<file path="src/rtl/alu_pkg.sv">
// alu_pkg: shared definitions for the 8-bit ALU and its command sequencer.
//   - DATA_W / OP_W     : fixed datapath and opcode widths
//   - OP_*              : ALU opcode encodings (OP_RSVD is never executed)
//   - state_t           : sequencer FSM states
package alu_pkg;

  localparam int DATA_W = 8;
  localparam int OP_W   = 3;

  localparam logic [OP_W-1:0] OP_NOT  = 3'b000;
  localparam logic [OP_W-1:0] OP_OR   = 3'b001;
  localparam logic [OP_W-1:0] OP_XOR  = 3'b010;
  localparam logic [OP_W-1:0] OP_AND  = 3'b011;
  localparam logic [OP_W-1:0] OP_MUL4 = 3'b100;
  localparam logic [OP_W-1:0] OP_ADD  = 3'b101;
  localparam logic [OP_W-1:0] OP_SUB  = 3'b110;
  localparam logic [OP_W-1:0] OP_RSVD = 3'b111;

  typedef enum logic [1:0] {
    IDLE = 2'd0,
    EXEC = 2'd1,
    RESP = 2'd2
  } state_t;

endpackage

</file>
<file path="src/rtl/alu_sequencer.sv">
// alu_sequencer: command-driven initiator for the combinational ALU.
// Accepts one command per cmd valid/ready handshake, registers the ALU
// inputs, captures the ALU result one cycle later and returns it on the
// rsp valid/ready channel. An 8-bit accumulator can replace operand A.
//
// Ports:
//   clk, rst_n                 clock, asynchronous active-low reset
//   cmd_valid/cmd_ready        command handshake
//   cmd_opcode, cmd_a, cmd_b   command fields
//   cmd_use_acc                take operand A from acc instead of cmd_a
//   alu_a, alu_b, alu_opcode   registered ALU inputs
//   alu_out                    combinational ALU result
//   rsp_valid/rsp_ready        response handshake
//   rsp_data, rsp_err          captured result, reserved-opcode flag
//   rsp_zero, rsp_neg          result flags
//   acc                        current accumulator
//
// Configuration macro: ALU_SEQ_FLAGS_EN
//   defined   -> rsp_zero/rsp_neg are registered from the captured result
//   undefined -> rsp_zero/rsp_neg are tied to 0
module alu_sequencer
  import alu_pkg::*;
(
  input  logic              clk,
  input  logic              rst_n,
  input  logic              cmd_valid,
  output logic              cmd_ready,
  input  logic [OP_W-1:0]   cmd_opcode,
  input  logic [DATA_W-1:0] cmd_a,
  input  logic [DATA_W-1:0] cmd_b,
  input  logic              cmd_use_acc,
  output logic [DATA_W-1:0] alu_a,
  output logic [DATA_W-1:0] alu_b,
  output logic [OP_W-1:0]   alu_opcode,
  input  logic [DATA_W-1:0] alu_out,
  output logic              rsp_valid,
  input  logic              rsp_ready,
  output logic [DATA_W-1:0] rsp_data,
  output logic              rsp_err,
  output logic              rsp_zero,
  output logic              rsp_neg,
  output logic [DATA_W-1:0] acc
);

  state_t state, state_next;
  logic   err;                 // in-flight command used the reserved opcode
  logic [DATA_W-1:0] capture;  // value rsp_data takes at the end of EXEC

  assign capture = err ? '0 : alu_out;

  // State register.
  always_ff @(posedge clk or negedge rst_n) begin
    if (!rst_n) begin
      state <= IDLE;
    end else begin
      // NOTE: sequential state uses non-blocking assignment so every flop samples pre-edge values.
      state <= state_next;
    end
  end

  // Next state and handshake outputs.
  always_comb begin
    state_next = state;
    cmd_ready  = 1'b0;
    rsp_valid  = 1'b0;
    case (state)
      IDLE: begin
        cmd_ready = 1'b1;
        if (cmd_valid) state_next = EXEC;
      end
      EXEC: state_next = RESP;
      RESP: begin
        rsp_valid = 1'b1;
        if (rsp_ready) state_next = IDLE;
      end
      default: state_next = IDLE;
    endcase
  end

  // Datapath: operand registers, result capture, accumulator.
  always_ff @(posedge clk or negedge rst_n) begin
    if (!rst_n) begin
      // NOTE: every datapath register is reset so an aborted command leaves nothing behind.
      alu_a      <= '0;
      alu_b      <= '0;
      alu_opcode <= OP_NOT;
      err        <= 1'b0;
      rsp_data   <= '0;
      rsp_err    <= 1'b0;
      acc        <= '0;
    end else begin
      if (state == IDLE && cmd_valid) begin
        alu_a      <= cmd_use_acc ? acc : cmd_a;
        alu_b      <= cmd_b;
        alu_opcode <= cmd_opcode;
        err        <= (cmd_opcode == OP_RSVD);
      end
      if (state == EXEC) begin
        rsp_data <= capture;
        rsp_err  <= err;
        if (!err) acc <= alu_out;
      end
    end
  end

`ifdef ALU_SEQ_FLAGS_EN
  always_ff @(posedge clk or negedge rst_n) begin
    if (!rst_n) begin
      rsp_zero <= 1'b0;
      rsp_neg  <= 1'b0;
    end else if (state == EXEC) begin
      rsp_zero <= (capture == '0);
      rsp_neg  <= capture[DATA_W-1];
    end
  end
`else
  assign rsp_zero = 1'b0;
  assign rsp_neg  = 1'b0;
`endif

endmodule
</file>
<file path="config.mk">
export PLATFORM = asap7
export DESIGN_NAME = alu_sequencer
export DESIGN_NICKNAME = d
export VERILOG_FILES = /design/src/rtl/alu_pkg.sv /design/src/rtl/alu_sequencer.sv
export SDC_FILE = /design/constraint.sdc
export NUM_CORES = 1
export LEC_CHECK = 0
export ABC_AREA = 1
export BUFFER_PORTS_ARGS = -buffer_cell BUFx2_ASAP7_75t_R
export CORE_MARGIN = 1
export CORE_UTILIZATION = 48
export CORNER = BC
export DETAILED_ROUTE_END_ITERATION = 16
export PLACE_DENSITY_LB_ADDON = 0.15
export SLEW_MARGIN = 20
export SYNTH_ARGS = -nofsm -noshare
export SYNTH_HDL_FRONTEND = slang
export SYNTH_SLANG_ARGS = --single-unit
</file>
<file path="constraint.sdc">
# times in ps, capacitances in fF
create_clock -name clk -period 205 [get_ports clk]
set_clock_uncertainty 20 [all_clocks]
set_input_delay 30.75 -clock clk [delete_from_list [all_inputs] [get_ports clk]]
set_output_delay 30.75 -clock clk [all_outputs]
set_load 3 [all_outputs]
</file>
<file path="asap7_excerpts/config.mk">
# From asap7/config.mk (excerpt)
# A value set with ?= is a default, which the design's own settings replace.
export DONT_USE_CELLS          = *x1p*_ASAP7* *xp*_ASAP7*
export DONT_USE_CELLS          += SDF* ICG*
export MIN_ROUTING_LAYER       ?= M2
export MIN_CLK_ROUTING_LAYER   ?= M4
export MAX_ROUTING_LAYER       ?= M7
</file>
<file path="asap7_excerpts/tech.lef">
# From asap7/lef/asap7_tech_1x_201209.lef (excerpt)
LAYER M2
  TYPE ROUTING ;
  DIRECTION HORIZONTAL ;
  WIDTH 0.018 ;
  PITCH 0.045 0.036 ;
END M2
LAYER M3
  TYPE ROUTING ;
  DIRECTION VERTICAL ;
  PITCH 0.036 ;
  WIDTH 0.018 ;
END M3
LAYER M4
  TYPE ROUTING ;
  DIRECTION HORIZONTAL ;
  PITCH 0.048 ;
  WIDTH 0.024 ;
END M4
LAYER M5
  TYPE ROUTING ;
  DIRECTION VERTICAL ;
  PITCH 0.048 ;
  WIDTH 0.024 ;
END M5
LAYER M6
  TYPE ROUTING ;
  DIRECTION HORIZONTAL ;
  PITCH 0.064 ;
  WIDTH 0.032 ;
END M6
LAYER M7
  TYPE ROUTING ;
  DIRECTION VERTICAL ;
  PITCH 0.064 ;
  WIDTH 0.032 ;
  TYPE ROUTING ;
  DIRECTION VERTICAL ;
END M7
# From asap7/lef/asap7sc7p5t_28_R_1x_220121a.lef (excerpt)
SITE asap7sc7p5t
  CLASS CORE ;
  SIZE 0.054 BY 0.270 ;
END asap7sc7p5t
</file>
<file path="asap7_excerpts/setRC.tcl">
# From asap7/setRC.tcl (excerpt)
# kohm/um and fF/um, for estimates until the routed wires are extracted.
set_layer_rc -layer M2 -resistance 4.62311E-02 -capacitance 1.84542E-01
set_layer_rc -layer M3 -resistance 3.63251E-02 -capacitance 1.53955E-01
set_layer_rc -layer M4 -resistance 2.03083E-02 -capacitance 1.89434E-01
set_layer_rc -layer M5 -resistance 1.93005E-02 -capacitance 1.71593E-01
set_layer_rc -layer M6 -resistance 1.18619E-02 -capacitance 1.76146E-01
set_layer_rc -layer M7 -resistance 1.25311E-02 -capacitance 1.47030E-01
set_wire_rc -signal -resistance 3.23151E-02 -capacitance 1.73323E-01
set_wire_rc -clock -resistance 5.13971E-02 -capacitance 1.44549E-01
</file>
<file path="asap7_excerpts/cells.lib">
/* Parts of the Liberty data used for synthesis and timing (excerpt, values as in the source).
   Cells: for some kinds of gate, the type with the most instances after synthesis (run 1). Some
   cells of the worst setup path after layout (run 1) are included. Delay tables are given for some
   arcs of that path, cut to the rows and columns near its slews and loads. Further tables are
   examples, with their first few index points only. Units and nominal conditions, the same in each
   file, are given once. Other cells, attributes and tables are omitted. */
/* asap7/lib/NLDM/asap7sc7p5t_INVBUF_RVT_FF_nldm_220122.lib.gz */
library (asap7sc7p5t_INVBUF_RVT_FF_nldm_211120) {
  delay_model : table_lookup;
  capacitive_load_unit (1,ff);
  leakage_power_unit : "1pW";
  time_unit : "1ps";
  voltage_unit : "1V";
  nom_temperature : 0;
  nom_voltage : 0.77;
  operating_conditions (PVT_0P77V_0C) {
    process : 1;
    temperature : 0;
    voltage : 0.77;
  }
  lu_table_template (delay_template_7x7_x1) {
    variable_1 : input_net_transition;
    variable_2 : total_output_net_capacitance;
  }
  cell (BUFx2_ASAP7_75t_R) {
    area : 0.0729;
    pin (Y) {
      direction : output;
      function : "A";
      max_capacitance : 92.16;
      timing () {
        related_pin : "A";
        timing_sense : positive_unate;
        timing_type : combinational;
        cell_fall (delay_template_7x7_x1) {
          index_1 ("10, 20");
          index_2 ("1.44, 2.88, 5.76");
          values ( \
            "15.033, 17.2451, 21.0313", \
            "18.1586, 20.3794, 24.1683" \
          );
        }
      }
    }
    pin (A) {
      direction : input;
      capacitance : 0.577042;
      rise_capacitance : 0.577042;
      fall_capacitance : 0.576706;
    }
  }
  cell (INVx1_ASAP7_75t_R) {
    area : 0.04374;
    leakage_power () {
      value : 32.6162;
    }
    pin (Y) {
      direction : output;
      function : "!A";
      max_capacitance : 46.08;
      timing () {
        related_pin : "A";
        timing_sense : negative_unate;
        timing_type : combinational;
        cell_rise (delay_template_7x7_x1) {
          index_1 ("10, 20, 40");
          index_2 ("2.88, 5.76, 11.52");
          values ( \
            "12.5882, 20.1878, 35.2695", \
            "16.0743, 23.6779, 38.7117", \
            "21.4407, 30.6086, 45.8807" \
          );
        }
      }
    }
    pin (A) {
      direction : input;
      capacitance : 0.683716;
      rise_capacitance : 0.683678;
      fall_capacitance : 0.683716;
    }
  }
}
/* asap7/lib/NLDM/asap7sc7p5t_OA_RVT_FF_nldm_211120.lib.gz */
library (asap7sc7p5t_OA_RVT_FF_nldm_211120) {
  power_lut_template (power_template_7x7_x1) {
    variable_1 : input_transition_time;
    variable_2 : total_output_net_capacitance;
  }
  cell (OAI21x1_ASAP7_75t_R) {
    area : 0.11664;
    leakage_power () {
      value : 91.5746;
    }
    pin (Y) {
      direction : output;
      function : "(!A1 * !A2) + (!B)";
      max_capacitance : 46.08;
      internal_power () {
        related_pin : "B";
        when : "(!A1 * A2)";
        rise_power (power_template_7x7_x1) {
          index_1 ("5, 10");
          index_2 ("0.72, 1.44");
          values ( \
            "0.448331, 0.457", \
            "0.437945, 0.443176" \
          );
        }
      }
    }
    pin (A1) {
      direction : input;
      capacitance : 1.23921;
      rise_capacitance : 1.23921;
      fall_capacitance : 1.22492;
    }
    pin (A2) {
      direction : input;
      capacitance : 1.07892;
      rise_capacitance : 1.07761;
      fall_capacitance : 1.07892;
    }
    pin (B) {
      direction : input;
      capacitance : 1.37889;
      rise_capacitance : 1.37827;
      fall_capacitance : 1.37889;
    }
  }
}
/* asap7/lib/NLDM/asap7sc7p5t_SIMPLE_RVT_FF_nldm_211120.lib.gz */
library (asap7sc7p5t_SIMPLE_RVT_FF_nldm_250407) {
  lu_table_template (delay_template_7x7) {
    variable_1 : input_net_transition;
    variable_2 : total_output_net_capacitance;
  }
  cell (NAND2x1_ASAP7_75t_R) {
    area : 0.08748;
    cell_leakage_power : 73.0228;
    leakage_power () {
      value : 73.0228;
    }
    pin (Y) {
      direction : output;
      function : "(!A) + (!B)";
      max_capacitance : 46.08;
    }
    pin (A) {
      direction : input;
      capacitance : 1.07898;
      rise_capacitance : 1.07898;
      fall_capacitance : 1.04531;
    }
    pin (B) {
      direction : input;
      capacitance : 1.08055;
      rise_capacitance : 1.07894;
      fall_capacitance : 1.08055;
    }
  }
  cell (NOR2x1_ASAP7_75t_R) {
    area : 0.08748;
    pin (Y) {
      direction : output;
      function : "(!A * !B)";
      max_capacitance : 46.08;
      timing () {
        related_pin : "B";
        timing_sense : negative_unate;
        timing_type : combinational;
        cell_fall (delay_template_7x7) {
          index_1 ("20, 40");
          index_2 ("1.44, 2.88, 5.76");
          values ( \
            "11.4265, 15.6103, 22.5113", \
            "14.5169, 20.0074, 28.5541" \
          );
        }
      }
    }
    pin (A) {
      direction : input;
      capacitance : 1.08944;
      rise_capacitance : 1.05275;
      fall_capacitance : 1.08944;
    }
    pin (B) {
      direction : input;
      capacitance : 1.10419;
      rise_capacitance : 1.10419;
      fall_capacitance : 1.10223;
    }
  }
}
/* asap7/lib/NLDM/asap7sc7p5t_SEQ_RVT_FF_nldm_220123.lib */
library (asap7sc7p5t_SEQ_RVT_FF_nldm_220123) {
  lu_table_template (delay_template_7x7) {
    variable_1 : input_net_transition;
    variable_2 : total_output_net_capacitance;
  }
  power_lut_template (passive_power_template_7x1) {
    variable_1 : input_transition_time;
  }
  cell (DFFASRHQNx1_ASAP7_75t_R) {
    area : 0.37908;
    leakage_power () {
      value : 190.671;
    }
    pin (QN) {
      direction : output;
      function : "IQN";
      max_capacitance : 46.08;
      timing () {
        related_pin : "CLK";
        timing_sense : non_unate;
        timing_type : rising_edge;
        cell_fall (delay_template_7x7) {
          index_1 ("20, 40");
          index_2 ("0.72, 1.44, 2.88");
          values ( \
            "40.8568, 44.7739, 51.0991", \
            "45.0069, 48.9207, 55.2367" \
          );
        }
      }
    }
    pin (CLK) {
      direction : input;
      capacitance : 0.503152;
      rise_capacitance : 0.503152;
      fall_capacitance : 0.502958;
      internal_power () {
        when : "(!D * !RESETN * !SETN * !QN)";
        rise_power (passive_power_template_7x1) {
          index_1 ("5, 10");
          values ( \
            "0.3345, 0.32966" \
          );
        }
      }
    }
    pin (D) {
      direction : input;
      capacitance : 0.623429;
      rise_capacitance : 0.623429;
      fall_capacitance : 0.620511;
    }
    pin (RESETN) {
      direction : input;
      capacitance : 0.802909;
      rise_capacitance : 0.802909;
      fall_capacitance : 0.800303;
    }
    pin (SETN) {
      direction : input;
      capacitance : 1.16446;
      rise_capacitance : 1.16211;
      fall_capacitance : 1.16446;
    }
    ff (IQN,IQNN) {
      clear : "!SETN";
      clocked_on : "CLK";
      next_state : "!D";
      preset : "!RESETN";
    }
  }
}
</file>
# The excerpt's cells in the synthesized netlist (run 1)
# synth_cell_usage
cell_type,n,total_area_um2
OAI21x1,65,7.582
INVx1,52,2.274
DFFASRHQNx1,39,14.784
NAND2x1,25,2.187
BUFx2,6,0.437
NOR2x1,1,0.087
other types (12),25,2.639
all cells,213,29.991

# Slew, load and delay along the final worst setup path (run 1)
# With extracted wires. A load is pins plus wire; the timer also models wire resistance, so a delay can differ from the table's value at that load.
# layout_launch
path_type,register to output
launch_clk_at_ps,38.1
# layout_arcs
cell_type,arc,edge_in_out,wire_delay_in_ps,input_transition_ps,fanout,load_cap_fF,cell_delay_ps,t_out_ps
DFFASRHQNx1,CLK->QN,rise->fall,0.0,25.4,3,2.71,51.4,89.5
INVx1,A->Y,fall->rise,0.2,26.3,2,3.51,19.4,109.1
NOR2x1,B->Y,rise->fall,0.2,26.8,2,1.65,13.1,122.4
BUFx2,A->Y,fall->fall,0.1,15.1,1,3.38,19.3,141.8
# layout_capture
t_arrival_ps,142.3
required_time_ps,154.2
slack_ps,12.0

==> flow_summary.json, run 1 <==
{
  "peakVddDrop_v": 0.00725,
  "drv_cap": 0,
  "grt_pass1_vias": 2299,
  "yosysSeqAreaShare_pct": 49.3,
  "rrSetupSlack_ps": 26,
  "critPathLaunchType": "register",
  "via_per_inst": 5.32,
  "drt-wirelength-per-cell_um": 1.37,
  "clk_pin_slew_ps": 25,
  "start_util_pct": 50.7,
  "synthCells": 213,
  "nNetsFinal": 406,
  "switching_share_pct": 44.7,
  "ys.warnings.count": 1,
  "dr.pass1.iters": 3,
  "drc": 0,
  "ant_nets": 0,
  "worst_pin_slew_ps": 132,
  "arrival_ps": 142,
  "hold_path_class": "input port to asynchronous set/reset pin",
  "r2r_start": "state[1]",
  "io_buffers": 69,
  "setup_viol": 0,
  "p_per_area_mw_per_mm2": 38300,
  "finalCriticalPeriod_ps": 193,
  "drive_gt1_share_pct": 39.6,
  "std_cell_rows": 28,
  "numCtsBuffers": 5,
  "slew_violations": 0,
  "io_pins": 72,
  "cts.sinks": 39,
  "fmax_mhz": 5180,
  "status": "finished clean",
  "root_buffer": "BUFx2",
  "layout_setup_ws_ps": 12.0,
  "diodes": 0,
  "power.share.clock_pct": 11.0,
  "layout_commonest_cell": "BUFx2",
  "internal_power_uw": 896,
  "p_seq_share_pct": 34.0,
  "holdWs_ps": 2.17,
  "die_width_um": 9.90,
  "r2r-end": "acc[0]",
  "crit_type": "register to output pin",
  "die-area_um2": 98.1,
  "grt.overflow.total": 0,
  "area_delta_synth_final_pct": 41.0,
  "via_count": 2287,
  "r2r_cells": 5,
  "synth.distinct_cells": 18,
  "worstPathRequired_ps": 154,
  "track_usage_pct": 7.90,
  "max_slew_margin_pct": 58.9,
  "tns_ps": 0,
  "cts_tree": "done",
  "hpwlAfterDp_um": 423,
  "grt_pass1_wl_um": 1000,
  "post-place-ws_ps": 25.4,
  "min_period_over_period_pct": 94.1,
  "netlist_area_um2": 30.0,
  "rsz0062_at_grt": "no",
  "cts.htree.levels": 2,
  "p_leak_uw": 0.0184,
  "yosys_register_bits": 39,
  "drt-initial-drc-count": 32,
  "hold_viol_final": 0,
  "crit_fanout": 3,
  "crit_path_end_kind": "output pin",
  "core-area_um2": 59.2,
  "wirelength_um": 590,
  "p_sw_uw": 725,
  "final_cell_mix": "123 x BUFx2, 65 x OAI21x1, 52 x INVx1",
  "die-height_um": 9.90,
  "cts.path.max_buffers": 2,
  "gp_congestion": 0.519,
  "grt_max_degree": 40,
  "synth.avg_cell_area_um2": 0.141,
  "worstSkewPairLatency_ps": 38,
  "p_comb_share_pct": 54.9
}
## repair_timing
action | CTS | global route
hold buffers | 49 | 0
setup endpoints to repair | 2 | 0
setup buffers | 3 | 0
resized for setup | 0 | 0
endpoints found under the hold margin | 76 | 0
## critical path: stages, from the launching register on
cell and delay, ps:
DFFASRHQNx1 51, INVx1 19, NOR2x1 13, BUFx2 19
## layout make-up
cell class | count | area, um^2
fill | 330 | 16.9
multi-input combinational | 105 | 11.4
tie | 41 | 1.79
timing repair buffer | 128 | 9.48
clock buffer | 7 | 0.773
sequential | 39 | 14.8
tap | 56 | 1.63
inverter | 54 | 2.43
## how the worst max path moves through the flow
| stage | slack (ps) | cells after the start | start | to |
|---|---|---|---|---|
| finish | 12 | 3 | state[0] | rsp_valid |
| floorplan | 37 | 3 | state[0] | cmd_ready |
| global route | 6 | 3 | state[0] | cmd_ready |
| detailed placement | 25 | 4 | state[1] | acc[1] |
| global placement | 27 | 4 | state[1] | acc[0] |
| CTS | 11 | 3 | state[0] | rsp_valid |
## power by group through the flow
stage	Combinational [uW]	Sequential (uW)	Clock, uW
2_1_floorplan	670	549	0
3_3_place_gp	846	573	0
3_5_place_dp	853	574	0
4_1_cts	900	553	181
5_1_grt	938	560	188
6_report	891	552	179
## Yosys cell counts
library cell,number,area (um^2)
NAND2x1,25,2.19
OAI21x1,65,7.58
INVx5,1,0.102
NAND2x2,2,0.292
AO21x1,1,0.0875
NOR2x1,1,0.0875
BUFx2,6,0.437
BUFx12f,1,0.262
NAND3x1,2,0.321
TIEHIx1,1,0.0437
TIELOx1,1,0.0437
INVx2,1,0.0583
NOR2x2,1,0.146
AND2x2,8,0.700
BUFx6f,1,0.146
INVx1,52,2.27
BUFx3,5,0.437
DFFASRHQNx1,39,14.8
## kinds of logic (layout without fill, tap and decap cells)
| logic type | count (synthesis) | after routing | share of synthesized area (%) |
|---|---|---|---|
| DFF | 39 | 39 | 49.3 |
| AOI/OAI and AO/OA | 66 | 66 | 25.6 |
| other | 2 | 41 | 0.292 |
| buffers and inverters | 67 | 189 | 12.4 |
| and+or+nand+nor | 39 | 39 | 12.4 |
## state kept, by name, indices dropped and copies added, names as in the netlist
| register | count |
|---|---|
| acc | 8 |
| state | 2 |
| alu_b | 8 |
| rsp_err | 1 |
| rsp_data | 8 |
| alu_opcode | 3 |
| alu_a | 8 |
| err | 1 |
## per-stage QoR
stage | area (um^2) | std cells | utilization [%] | total power, uW
after global placement | 37.7 | 371 | 63.7 | 1420
after global routing | 42.3 | 430 | 71.5 | 1690
final | 42.3 | 430 | 71.5 | 1620
after CTS | 42.3 | 430 | 71.5 | 1630
after floorplan | 31.7 | 252 | - | 1220
after detailed placement | 37.7 | 371 | 63.7 | 1430
## routing by layer
metal  part of all wire [%]  vias to the layer above  wire length [um]  GRT usage [%]
M3                       48                      123               286           15.5
M4                      8.0                       56                47           2.73
M5                      8.0                        0                47           4.48
M6                        0                        0                 0              0
M7                        0                        -                 0              0
M1                        -                      917                 -              -
M2                       35                     1191               209           16.3
Note: power is estimated with default switching activity, not from simulation.
==> inputs of run 2 (changes only) <==
--- a/config.mk
+++ b/config.mk
@@ -11,7 +11,9 @@
 export CORE_UTILIZATION = 48
 export CORNER = BC
 export DETAILED_ROUTE_END_ITERATION = 16
+export MAX_ROUTING_LAYER = M5
 export PLACE_DENSITY_LB_ADDON = 0.15
+export REMOVE_ABC_BUFFERS = 1
 export SLEW_MARGIN = 20
 export SYNTH_ARGS = -nofsm -noshare
 export SYNTH_HDL_FRONTEND = slang
==> run 2 against run 1 <==
  * The flow now finishes with violations (negative hold slack)
  * First-iteration DRC count rose by 47%
  * Power rose by 2.0%
  * Non-clock buffer count fell by 4
  * Cell count fell by 0.70%
  * Global-route usage rose by 2.2 points
  * Sequential cell count did not move
  * Maximum frequency fell by 3.5%
  * Worst setup slack got worse by 6.9 ps
  * Critical endpoint is now cmd_ready
  * Largest power group unchanged
==> flow_summary.json, run 2 (same netlist as run 1, synthesis figures left out) <==
{
  "dr.pass1.iters": 2,
  "diodes": 0,
  "worstSkewPairLatency_ps": 39,
  "finalCriticalPeriod_ps": 200,
  "p_leak_uw": 0.0186,
  "die_width_um": 9.90,
  "crit_buf_inv": 2,
  "grt_pass1_wl_um": 984,
  "topRoutingLayerUsed": "M5",
  "arrival_ps": 149,
  "drive_gt1_share_pct": 39.1,
  "dr_wl_m3_um": 273,
  "status": "complete, but fails checks",
  "layout_commonest_cell": "BUFx2",
  "crit_fanout": 5,
  "via_per_inst": 5.30,
  "hold_viol_final": 2,
  "io_pins": 72,
  "fmax_mhz": 5000,
  "slowest_stage": "DFFASRHQNx1",
  "peakVddDrop_v": 0.00645,
  "r2r-end": "acc[4]",
  "drt-wirelength-per-cell_um": 1.33,
  "min_period_over_period_pct": 97.5,
  "r2r_cells": 5,
  "grt_pass1_vias": 2240,
  "grt.overflow.total": 0,
  "io_buffers": 69,
  "cts-resized-gates": 0,
  "worstPathRequired_ps": 154,
  "hold_path_class": "input port to asynchronous set/reset pin",
  "rsz0062_at_grt": "yes",
  "root_buffer": "BUFx2",
  "crit_cells": 3,
  "slew_violations": 0,
  "nNetsFinal": 402,
  "violations": "negative hold slack",
  "area_delta_synth_final_pct": 41.4,
  "ant_nets": 0,
  "tns_ps": 0,
  "p_per_area_mw_per_mm2": 39000,
  "slowest_delay_ps": 52,
  "cts.htree.levels": 2,
  "drc": 0,
  "crit_path_end_kind": "output pin",
  "clk_pin_slew_ps": 28,
  "die-area_um2": 98.1,
  "rrSetupSlack_ps": 26,
  "max_slew_margin_pct": 59.3,
  "cts_tree": "done",
  "grt_max_degree": 40,
  "critPathLaunchType": "register",
  "numCtsBuffers": 5,
  "final_cell_count_no_fill": 427,
  "crit_type": "register to output pin",
  "stdcell_area_um2": 42.4,
  "drv_cap": 0,
  "gp_congestion": 0.542,
  "path_delay_family": "flip-flops",
  "wirelength_um": 566,
  "final_cell_mix": "123 x BUFx2, 65 x OAI21x1, 52 x INVx1",
  "setup_viol": 0,
  "start_util_pct": 50.7,
  "drt-initial-drc-count": 47,
  "m2Wirelength_um": 206,
  "wl_m4_um": 47,
  "dp.cells": 368,
  "r2r_start": "state[1]",
  "path_cells": "NAND2x1 -> INVx1 -> BUFx2",
  "place_area_um2": 37.6,
  "cts.sinks": 39,
  "std_cell_rows": 28,
  "fin_total_pwr_uw": 1650,
  "die-height_um": 9.90,
  "cts.path.max_buffers": 2,
  "core-area_um2": 59.2,
  "hpwlAfterDp_um": 414,
  "holdWs_ps": -1.50,
  "track_usage_pct": 10.1,
  "via_count": 2263,
  "worst_pin_slew_ps": 130
}
run 2: area by class of cell:
class / instances / area, um^2
clock buffers: 8 / 1.06
fillers: 329 / 16.8
inverters: 54 / 2.43
multi-input cells: 105 / 11.4
flip-flops and latches: 39 / 14.8
well taps: 56 / 1.63
tie cells: 41 / 1.79
repair buffers: 124 / 9.30
run 2: power breakdown:
group,internal [uW],switching [uW],total (uW)
Sequential,475,75.0,550
Combinational,321,556,878
Clock,132,94.7,226
run 2: routing by layer:
layer | vias up | GRT usage, %
M4 | 45 | 2.40
M2 | 1177 | 16.9
M5 | 0 | 3.70
M6 | 0 | -
M3 | 131 | 15.0
M1 | 910 | -
M7 | - | -
run 2: what timing repair did:
item,4_1_cts,5_1_grt
hold buffers,49,0
endpoints found under the setup margin,2,1
setup buffers,2,0
hold endpoints to repair,76,0
pin swaps,0,0
run 2: worst register-to-register path: cells and delay by family, from the launching register on:
| family | cells | stage delay (ps) |
|---|---|---|
| flip-flops | 1 | 48 |
| AND/OR/NAND/NOR | 3 | 69 |
| buffers and inverters | 2 | 29 |
run 2: per-stage QoR:
| stage | utilization (%) | setup WS [ps] |
|---|---|---|
| after detailed placement | 63.5 | 19.8 |
| after global routing | 71.7 | -1.49 |
| after global placement | 63.5 | 22.9 |
| final | 71.7 | 5.09 |
| after CTS | 71.7 | 3.87 |
| after floorplan | - | -18.6 |
run 2: worst max path at each step:
stage,from,endpoint,slack (ps)
floorplan,state[1],cmd_ready,-19
global placement,state[1],alu_a[0],23
detailed placement,state[1],alu_a[4],20
CTS,state[0],cmd_ready,4
global route,state[0],cmd_ready,-1
finish,state[0],cmd_ready,5
==> inputs of run 3 (changes only) <==
--- a/config.mk
+++ b/config.mk
@@ -5,7 +5,6 @@
 export SDC_FILE = /design/constraint.sdc
 export NUM_CORES = 1
 export LEC_CHECK = 0
-export ABC_AREA = 1
 export BUFFER_PORTS_ARGS = -buffer_cell BUFx2_ASAP7_75t_R
 export CORE_MARGIN = 1
 export CORE_UTILIZATION = 48
==> run 3 against run 2 <==
  * The run still ends with negative hold slack unresolved
  * Clock power is 18% lower
  * Worst setup slack better by 5.4 ps
  * Core utilization is 0.51 points higher
  * Hold slack worse by 1.4 ps
  * Global-route usage is 0.45 points higher
  * Critical path depth is 1 higher
  * Area after synthesis is 14% lower
  * Maximum frequency is 2.8% higher
  * Via count is 12% lower
  * Critical path type unchanged
  * Largest power group unchanged
==> flow_summary.json, run 3 <==
{
  "status": "complete, but fails checks",
  "violations": "negative hold slack",
  "die_width_um": 9.34,
  "worstSkewPairLatency_ps": 38,
  "top_usage_layer": "M2",
  "die-height_um": 9.34,
  "via_count": 1999,
  "post-synth-top-count-cell": "INVx1",
  "drt-wirelength-per-cell_um": 1.43,
  "crit_path_end_kind": "output pin",
  "via_per_inst": 5.33,
  "synth_common_cells": "40 x INVx1, 39 x DFFASRHQNx1, 28 x AO21x1",
  "fmax_mhz": 5140,
  "yosys_register_bits": 39,
  "drc": 0,
  "clk_pin_slew_ps": 26,
  "yosys.area_share.simple_pct": 15.2,
  "holdWs_ps": -2.92,
  "drive_gt1_share_pct": 45.8,
  "die-area_um2": 87.2,
  "cts.htree.levels": 2,
  "fin_total_pwr_uw": 1480,
  "grt_max_degree": 40,
  "place_area_um2": 33.5,
  "ys.warnings.count": 1,
  "synth.avg_cell_area_um2": 0.144,
  "synth-async-reset-ratio_pct": 100,
  "root_buffer": "BUFx2",
  "finalCriticalPeriod_ps": 195,
  "cts.sinks": 39,
  "hpwlAfterDp_um": 398,
  "stdcell_area_um2": 36.9,
  "hold_path_class": "input port to asynchronous set/reset pin",
  "arrival_ps": 144,
  "wirelength_um": 538,
  "numCtsBuffers": 5,
  "grt_pass1_vias": 1955,
  "final_cell_mix": "106 x BUFx2, 40 x INVx1, 39 x DFFASRHQNx1, 39 x TIEHIx1, 28 x AO21x1",
  "synth_area_leader_cell": "DFFASRHQNx1",
  "critPathLaunchType": "register",
  "crit_type": "register to output pin",
  "gp_congestion": 0.544,
  "track_usage_pct": 10.5,
  "use_m4_pct": 3.47,
  "hold_viol_final": 6,
  "synth_flop_cell": "DFFASRHQNx1",
  "peakVddDrop_v": 0.00741,
  "dp.cells": 333,
  "area_delta_synth_final_pct": 42.8,
  "nNetsFinal": 354,
  "final_cell_count_no_fill": 375,
  "ant_nets": 0,
  "synth_compound_area_share_pct": 17.0,
  "drt-initial-drc-count": 33,
  "max_slew_margin_pct": 57.6,
  "setup_viol": 0,
  "drv_cap": 0,
  "p_per_area_mw_per_mm2": 40200,
  "synth_top_area_share_pct": 57.2,
  "crit_fanout": 2,
  "start_util_pct": 50.5,
  "synth_comb_area_leader": "compound AO/OA/AOI/OAI gates",
  "synth_fa_ha_area_share_pct": 0,
  "grt.overflow.total": 0,
  "yosysSeqAreaShare_pct": 57.2,
  "yosys-top-cells-area": "DFFASRHQNx1 57%, AO21x1 9.5%, AND2x2 7.1%",
  "tns_ps": 0,
  "cts_tree": "done",
  "min_period_over_period_pct": 94.9,
  "synth.distinct_cells": 20,
  "std_cell_rows": 26,
  "diodes": 0,
  "netlist_area_um2": 25.9,
  "io_buffers": 69,
  "worstPathRequired_ps": 154,
  "rsz0062_at_grt": "no",
  "synth-xor-area-share_pct": 0,
  "use_m2_pct": 17.2,
  "slew_violations": 0,
  "worst_pin_slew_ps": 136,
  "core-area_um2": 51.2,
  "dr.pass1.iters": 4,
  "grtUsagem3_pct": 15.5,
  "cts.path.max_buffers": 2,
  "p_leak_uw": 0.0171,
  "io_pins": 72,
  "synthCells": 180,
  "grt_pass1_wl_um": 900,
  "layout_commonest_cell": "BUFx2"
}
run 3: area by class of cell:
class / count / area [um^2]
fillers: 302 / 14.2
multi-input cells: 88 / 8.33
repair buffers: 106 / 7.86
clock buffers: 7 / 0.773
tie cells: 41 / 1.79
flip-flops and latches: 39 / 14.8
clock inverters: 1 / 0.0729
inverters: 41 / 1.81
well taps: 52 / 1.52
run 3: power by group:
part | switching, uW | internal [uW] | total (uW) | leakage [uW]
Combinational | 407 | 343 | 750 | 0.0120
Sequential | 66.4 | 481 | 547 | 0.00451
Clock | 94.9 | 90.5 | 185 | 0.000647
run 3: final timing paths:
check | from | to | slack [ps] | cells after the start
setup / recovery | state[1] | rsp_valid | 10 | 4
hold reg to reg | alu_a[6] | alu_a[6] | 20 | 1
setup reg to reg | state[1] | err | 14 | 7
max in group asynchronous | rst_n | err | 131 | 2
min in group clk | cmd_a[3] | alu_a[3] | 4 | 5
hold / removal | rst_n | alu_b[4] | -3 | 2
run 3: layer usage:
| layer | wire (um) | share of wire [%] | vias up |
|---|---|---|---|
| M6 | 0 | 0 | 0 |
| M7 | 0 | 0 | - |
| M2 | 201 | 37 | 1042 |
| M1 | - | - | 794 |
| M3 | 252 | 47 | 117 |
| M5 | 36 | 6.7 | 0 |
| M4 | 48 | 8.9 | 46 |
run 3: logic make-up after synthesis:
logic type             count (synthesis)
other                                  2
AOI/OAI and AO/OA                     46
and+or+nand+nor                       42
DFF                                   39
buffers and inverters                 51
run 3: through the flow:
| step | setup slack [ps] | util [%] | hold slack, ps |
|---|---|---|---|
| floorplan | -11.2 | - | -6.15 |
| finish | 10.5 | 72.2 | -2.92 |
| detailed placement | 36.6 | 65.5 | 19.5 |
| global placement | 37.2 | 65.5 | 19.3 |
| global route | 3.86 | 72.2 | 1.64 |
| CTS | 1.30 | 71.9 | 3.61 |
run 3: timing repair:
action                                  in CTS  in global routing
hold endpoints to repair                    77                  0
hold buffers                                32                  0
cloned                                       0                  0
gates resized for setup                      0                  1
setup buffers                                1                  1
endpoints found under the setup margin       1                  1
run 3: worst max-delay path, stage by stage, from the launching register on:
cell         delay, ps
DFFASRHQNx1         49
BUFx6f              16
INVx1                7
AND2x2              16
BUFx2               17
